--- src/rtl/transpose_unskew.sv ---
// transpose_unskew: rotates diagonally skewed PE read lanes back into row order and buffers rows in a small FIFO.
// Latency: in_val at t -> out_val at t+READ_LATENCY+1 (t+READ_LATENCY+2 when UNSKEW_ROT_PIPE_EN is defined).
// Backpressure: none upstream; a beat meeting a full FIFO with no same-cycle pop is dropped and sets sticky overflow.

// unskew_fifo: generic circular buffer with occupancy count.
// Latency: a push is visible at o_dat the cycle after the write edge.
// Backpressure: caller must not push when full without a same-cycle pop, nor pop when empty.
module unskew_fifo #(
  parameter int W     = 8,
  parameter int DEPTH = 4
) (
  input  logic                   clk,
  input  logic                   rst,
  input  logic                   i_push,
  input  logic [W-1:0]           i_dat,
  input  logic                   i_pop,
  output logic [W-1:0]           o_dat,
  output logic [$clog2(DEPTH):0] o_level
);
  localparam int AW = $clog2(DEPTH);

  logic [W-1:0]  r_mem [DEPTH];
  logic [AW-1:0] r_wr_ptr;
  logic [AW-1:0] r_rd_ptr;
  logic [AW:0]   r_level;

  // Storage array; contents are never read while empty, so no reset needed.
  always_ff @(posedge clk) begin
    if (i_push) r_mem[r_wr_ptr] <= i_dat;
  end

  // Pointers wrap naturally (DEPTH is a power of two); level counts push minus pop.
  always_ff @(posedge clk) begin
    if (rst) begin
      r_wr_ptr <= '0;
      r_rd_ptr <= '0;
      r_level  <= '0;
    end else begin
      if (i_push) r_wr_ptr <= r_wr_ptr + 1'b1;
      if (i_pop)  r_rd_ptr <= r_rd_ptr + 1'b1;
      case ({i_push, i_pop})
        2'b10:   r_level <= r_level + 1'b1;
        2'b01:   r_level <= r_level - 1'b1;
        default: r_level <= r_level;
      endcase
    end
  end

  assign o_dat   = r_mem[r_rd_ptr];
  assign o_level = r_level;
endmodule

// transpose_unskew top. Optional register stage between rotator and FIFO: macro UNSKEW_ROT_PIPE_EN.
module transpose_unskew #(
  parameter int DATA_WIDTH   = 64,
  parameter int NUM_PE       = 8,
  parameter int READ_LATENCY = 1,
  parameter int FIFO_DEPTH   = 4
) (
  input  logic                             clk,
  input  logic                             rst,
  input  logic                             in_val,
  input  logic [NUM_PE*DATA_WIDTH-1:0]     rd_data,
  output logic                             out_val,
  input  logic                             out_ready,
  output logic [NUM_PE*DATA_WIDTH-1:0]     out_data,
  output logic                             out_last,
  output logic [$clog2(NUM_PE)-1:0]        out_row,
  output logic                             overflow,
  output logic [$clog2(FIFO_DEPTH):0]      fifo_level
);
  localparam int RW = $clog2(NUM_PE);
  localparam int PW = NUM_PE * DATA_WIDTH;
  localparam int LW = $clog2(FIFO_DEPTH) + 1;

  typedef struct packed {
    logic          last;
    logic [RW-1:0] row;
    logic [PW-1:0] data;
  } beat_t;

  logic [READ_LATENCY-1:0] r_val_sr;
  logic                    w_cap_val;
  logic [RW-1:0]           r_row;
  beat_t                   w_rot_beat;
  beat_t                   w_wr_beat;
  logic                    w_wr_vld;
  beat_t                   w_head;
  logic [LW-1:0]           w_level;
  logic                    w_full;
  logic                    w_pop;
  logic                    w_push;
  logic                    w_drop;
  logic                    r_overflow;

  // Output lane j takes input lane (j + row) with the natural RW-bit wrap.
  function automatic logic [PW-1:0] unskew(input logic [PW-1:0] d, input logic [RW-1:0] r);
    logic [RW-1:0] k;
    unskew = '0;
    for (int j = 0; j < NUM_PE; j++) begin
      k = RW'(j) + r;
      unskew[j*DATA_WIDTH +: DATA_WIDTH] = d[k*DATA_WIDTH +: DATA_WIDTH];
    end
  endfunction

  // Delay in_val by the bank read latency so it lines up with rd_data.
  always_ff @(posedge clk) begin
    if (rst) begin
      r_val_sr <= '0;
    end else begin
      r_val_sr[0] <= in_val;
      for (int i = 1; i < READ_LATENCY; i++) r_val_sr[i] <= r_val_sr[i-1];
    end
  end

  assign w_cap_val = r_val_sr[READ_LATENCY-1];

  // Row counter advances on every captured beat, dropped or not, to keep tile alignment.
  always_ff @(posedge clk) begin
    if (rst)            r_row <= '0;
    else if (w_cap_val) r_row <= r_row + 1'b1;
  end

  // Rotate the captured word and tag it with its row position.
  always_comb begin
    w_rot_beat      = '0;
    w_rot_beat.data = unskew(rd_data, r_row);
    w_rot_beat.row  = r_row;
    w_rot_beat.last = (r_row == RW'(NUM_PE - 1));
  end

`ifdef UNSKEW_ROT_PIPE_EN
  logic  r_pipe_vld;
  beat_t r_pipe_beat;

  // Register stage after the rotator; drop decision is taken on its output.
  always_ff @(posedge clk) begin
    if (rst) begin
      r_pipe_vld  <= 1'b0;
      r_pipe_beat <= '0;
    end else begin
      r_pipe_vld <= w_cap_val;
      if (w_cap_val) r_pipe_beat <= w_rot_beat;
    end
  end

  assign w_wr_vld  = r_pipe_vld;
  assign w_wr_beat = r_pipe_beat;
`else
  assign w_wr_vld  = w_cap_val;
  assign w_wr_beat = w_rot_beat;
`endif

  // A full FIFO still accepts a beat when the head leaves in the same cycle.
  assign w_full = (w_level == LW'(FIFO_DEPTH));
  assign w_pop  = out_val && out_ready;
  assign w_push = w_wr_vld && (!w_full || w_pop);
  assign w_drop = w_wr_vld && w_full && !w_pop;

  unskew_fifo #(
    .W     ($bits(beat_t)),
    .DEPTH (FIFO_DEPTH)
  ) u_fifo (
    .clk     (clk),
    .rst     (rst),
    .i_push  (w_push),
    .i_dat   (w_wr_beat),
    .i_pop   (w_pop),
    .o_dat   (w_head),
    .o_level (w_level)
  );

  // Sticky overflow: set on any dropped beat, cleared only by reset.
  always_ff @(posedge clk) begin
    if (rst)         r_overflow <= 1'b0;
    else if (w_drop) r_overflow <= 1'b1;
  end

  // Outputs are forced to zero while empty so stale memory never leaks out.
  assign out_val    = (w_level != '0);
  assign out_data   = out_val ? w_head.data : '0;
  assign out_row    = out_val ? w_head.row  : '0;
  assign out_last   = out_val ? w_head.last : 1'b0;
  assign overflow   = r_overflow;
  assign fifo_level = w_level;
endmodule

--- config.mk ---
export PLATFORM = asap7
export DESIGN_NAME = transpose_unskew
export DESIGN_NICKNAME = d
export VERILOG_FILES = /design/src/rtl/transpose_unskew.sv
export SDC_FILE = /design/constraint.sdc
export NUM_CORES = 2
export LEC_CHECK = 0
export BUFFER_PORTS_ARGS = -buffer_cell BUFx2_ASAP7_75t_R
export CAP_MARGIN = 15
export CORE_AREA = 2.5 2.5 67.2 48
export CORNER = TC
export DETAILED_ROUTE_END_ITERATION = 7
export DIE_AREA = 0 0 69.7 50.5
export PLACE_DENSITY_LB_ADDON = 0.15
export SETUP_SLACK_MARGIN = 50.0
export SYNTH_ARGS = -nofsm -noshare
export SYNTH_HDL_FRONTEND = slang
export SYNTH_SLANG_ARGS = --single-unit
--- constraint.sdc ---
# times in ps, capacitances in fF
create_clock -name clk -period 400 [get_ports clk]
set_input_delay 80 -clock clk [delete_from_list [all_inputs] [get_ports clk]]
set_output_delay 80 -clock clk [all_outputs]
set_load 0.5 [all_outputs]
==> impl_metrics.tcl <==
set metrics [dict create \
    via_per_inst 10.49 \
    grt_usage 0.2176 \
    htreeDepth 3 \
    dpl.hpwl_um 51970 \
    setup_viol 625 \
    crit_type "reg -> out" \
    grt_max_degree 117 \
    grt_pass1_vias 120100 \
    vias 149700 \
    dr.first_iter.drc_count 5387 \
    yosysSeqAreaShare 0.3466 \
    synth.top_cells.by_count "2323 x INVx1, 2078 x DFFHQNx1, 1961 x NAND2x1" \
    reg2reg_from "r_row[1]" \
    r2r_setup_slack_ps -12 \
    hold_path_depth 4 \
    max_slew_margin 0.1717 \
    ios 1037 \
    drc_errors 0 \
    ant_nets 0 \
    clockBufferDepth 3 \
    cp.arrival_ps 431 \
    area_growth_pct 9.671 \
    min_to "u_fifo.r_wr_ptr[0]" \
    clock_skew_ps 16.22 \
    rows 167 \
    gr-total-overflow 0 \
    p_leak_nw 1769 \
    worstReg2RegEnd "u_fifo.r_mem[2][1]" \
    yosys_warnings 1 \
    portBuffers 1036 \
    gp_congestion 0.7118 \
    min-delay-start "rst" \
    yosys-top-cells-area "DFFHQNx1 35%, OA222x2 15%, OA211x2 12%" \
    worst-r2r-cell-count 5 \
    slew_violations 0 \
    fmax_mhz 1955 \
    die_width_um 69.70 \
    dr.pass1.iters 6 \
    final_core_util 0.6578 \
    multi_input_area_sq_um 936.9 \
    period_needed_ps 511.4 \
    synth_cells 13080 \
    hold_path_class "in -> reg" \
    postPlaceCellArea_sq_mm 0.001830 \
    numCtsBuffers 106 \
    clockRootBuffer "BUFx16f" \
    synth_top_area_frac 0.3466 \
    drive_gt1_frac 0.4819 \
    irDropWorstVdd_uv 7860 \
    status "complete, but fails checks" \
    startpoint_type "flop" \
    cts_sinks 2078 \
    avgSynthCellArea_sq_um 0.1336 \
    worst_pin_slew_ps 265.1 \
    seq_area_sq_um 606.1 \
    core_sq_mm 0.002915 \
    grt_pass1_wl_um 90170 \
    yosysTopAreaCell "DFFHQNx1" \
    grt_setup_unrepaired "yes" \
    syn_area_sq_mm 0.001748 \
    violations "negative setup slack" \
    tritoncts "built" \
    worstSetupEndpointType "primary output" \
    pwr_density_cell_mw_per_mm2 11110 \
    critPathMaxFanout 83 \
    clock_latency_ps 117 \
    crit_required_ps 320 \
    ys_ff_latch 2078 \
    die_h_um 50.50 \
    ys_types 32 \
    finalCritPeriodShare 1.278 \
    yosysMostFrequentCell "INVx1" \
    synth_flop_cell "DFFHQNx1" \
    postLayoutCellArea_sq_mm 0.001917 \
    final_net_count 14200 \
    finalPower_mw 21.30 \
    max-cap-violations 0 \
    path_clk_slew_ps 18 \
    antenna-diode-count 0 \
    synthArstFlopShare 0 \
    dieArea_sq_mm 0.003520 \
    wl_per_cell_um 4.810 \
    nFillCells 14040 \
    hold_viol_final 0 \
    initial_core_util 0.5998 \
    synth.net_count 13600 \
    setup_slack_ps -111.4 \
    routed_wl_um 68690 \
]
## kinds of logic (layout without fill, tap and decap cells)
family / after synthesis / in the layout / synth area share
compound gates: 5046 / 5046 / 0.4211
xor+xnor: 9 / 9 / 0.0008257
buf+inv: 3689 / 4386 / 0.1182
flops: 2078 / 2078 / 0.3466
simple gates: 2258 / 2258 / 0.1132
## power breakdown
| part | leakage (nW) | switching [mW] | total (mW) | internal [mW] |
|---|---|---|---|---|
| clock | 95.9 | 2.35 | 5.56 | 3.22 |
| combinational | 1210 | 2.98 | 6.39 | 3.41 |
| sequential | 466 | 0.873 | 9.34 | 8.47 |
## per-stage QoR
| step | setup TNS, ps | worst slack (ps) | std cells | hold WS [ps] |
|---|---|---|---|---|
| final | -43683 | -111.4 | 14280 | 18.63 |
| after global placement | 0 | 13.38 | 14000 | 54.40 |
| after CTS | -47370 | -108.5 | 14220 | 1.565 |
| after global routing | -48822 | -110.5 | 14280 | 13.93 |
| after detailed placement | 0 | 11.34 | 14000 | 55.11 |
| after floorplan | 0 | 81.54 | 13080 | 53.46 |
## layout make-up
cell class / count / share of cell area
inverter: 2324 / 0.05315
tap: 503 / 0.007651
multi-input combinational: 7313 / 0.4887
sequential: 2078 / 0.3162
clock inverter: 31 / 0.002525
timing repair buffer: 1865 / 0.1021
clock buffer: 166 / 0.02973
## routing by layer
layer / GRT usage / share of wire / routed length, um
M7: 0.007673 / 0.0043 / 297
M3: 0.3691 / 0.40 / 27570
M6: 0.008353 / 0.0053 / 364
M4: 0.1764 / 0.23 / 16120
M2: 0.4163 / 0.26 / 17930
M5: 0.1163 / 0.093 / 6403
## placed cells by master (no fill, tap or decap), types with 347 or more instances in the layout
master and n:
BUFx2 1013, BUFx3 347, BUFx6f 365, DFFHQNx1 2072, INVx1 2320, NAND2x1 1938, OA211x2 1807, OA21x2 657
OA222x2 1536, OA31x2 512
## flip-flops by register name, summed over array words and instances (netlist names), named ones only
name	count
r_val_sr	1
u_fifo.o_level	3
r_row	3
overflow	1
u_fifo.r_rd_ptr	2
u_fifo.r_mem	2064
u_fifo.r_wr_ptr	2
## critical path: stages (launching register included)
cell	delay [ps]
DFFHQNx3	77
BUFx6f	32
BUFx8	47
OA211x2	67
OA21x2	28
BUFx2	21
## worst max-delay path by stage
stage                            to  cells past startpoint      start
2_1_floorplan         out_data[100]                      7       flop
3_3_place_gp   u_fifo.r_mem[2][175]                      8  out_ready
6_report              out_data[268]                      5       flop
4_1_cts               out_data[422]                      8       flop
5_1_grt               out_data[440]                      9       flop
3_5_place_dp   u_fifo.r_mem[2][431]                      8  out_ready
## what timing repair did
item,in CTS,in global routing
setup buffers,12,19
gates cloned,7,39
endpoints found under the hold margin,3,0
hold buffers,5,0
pin swaps,34,111
setup endpoints to repair,2422,2561
gates resized for setup,148,176
No activity file was read; power rests on OpenSTA's default activity.
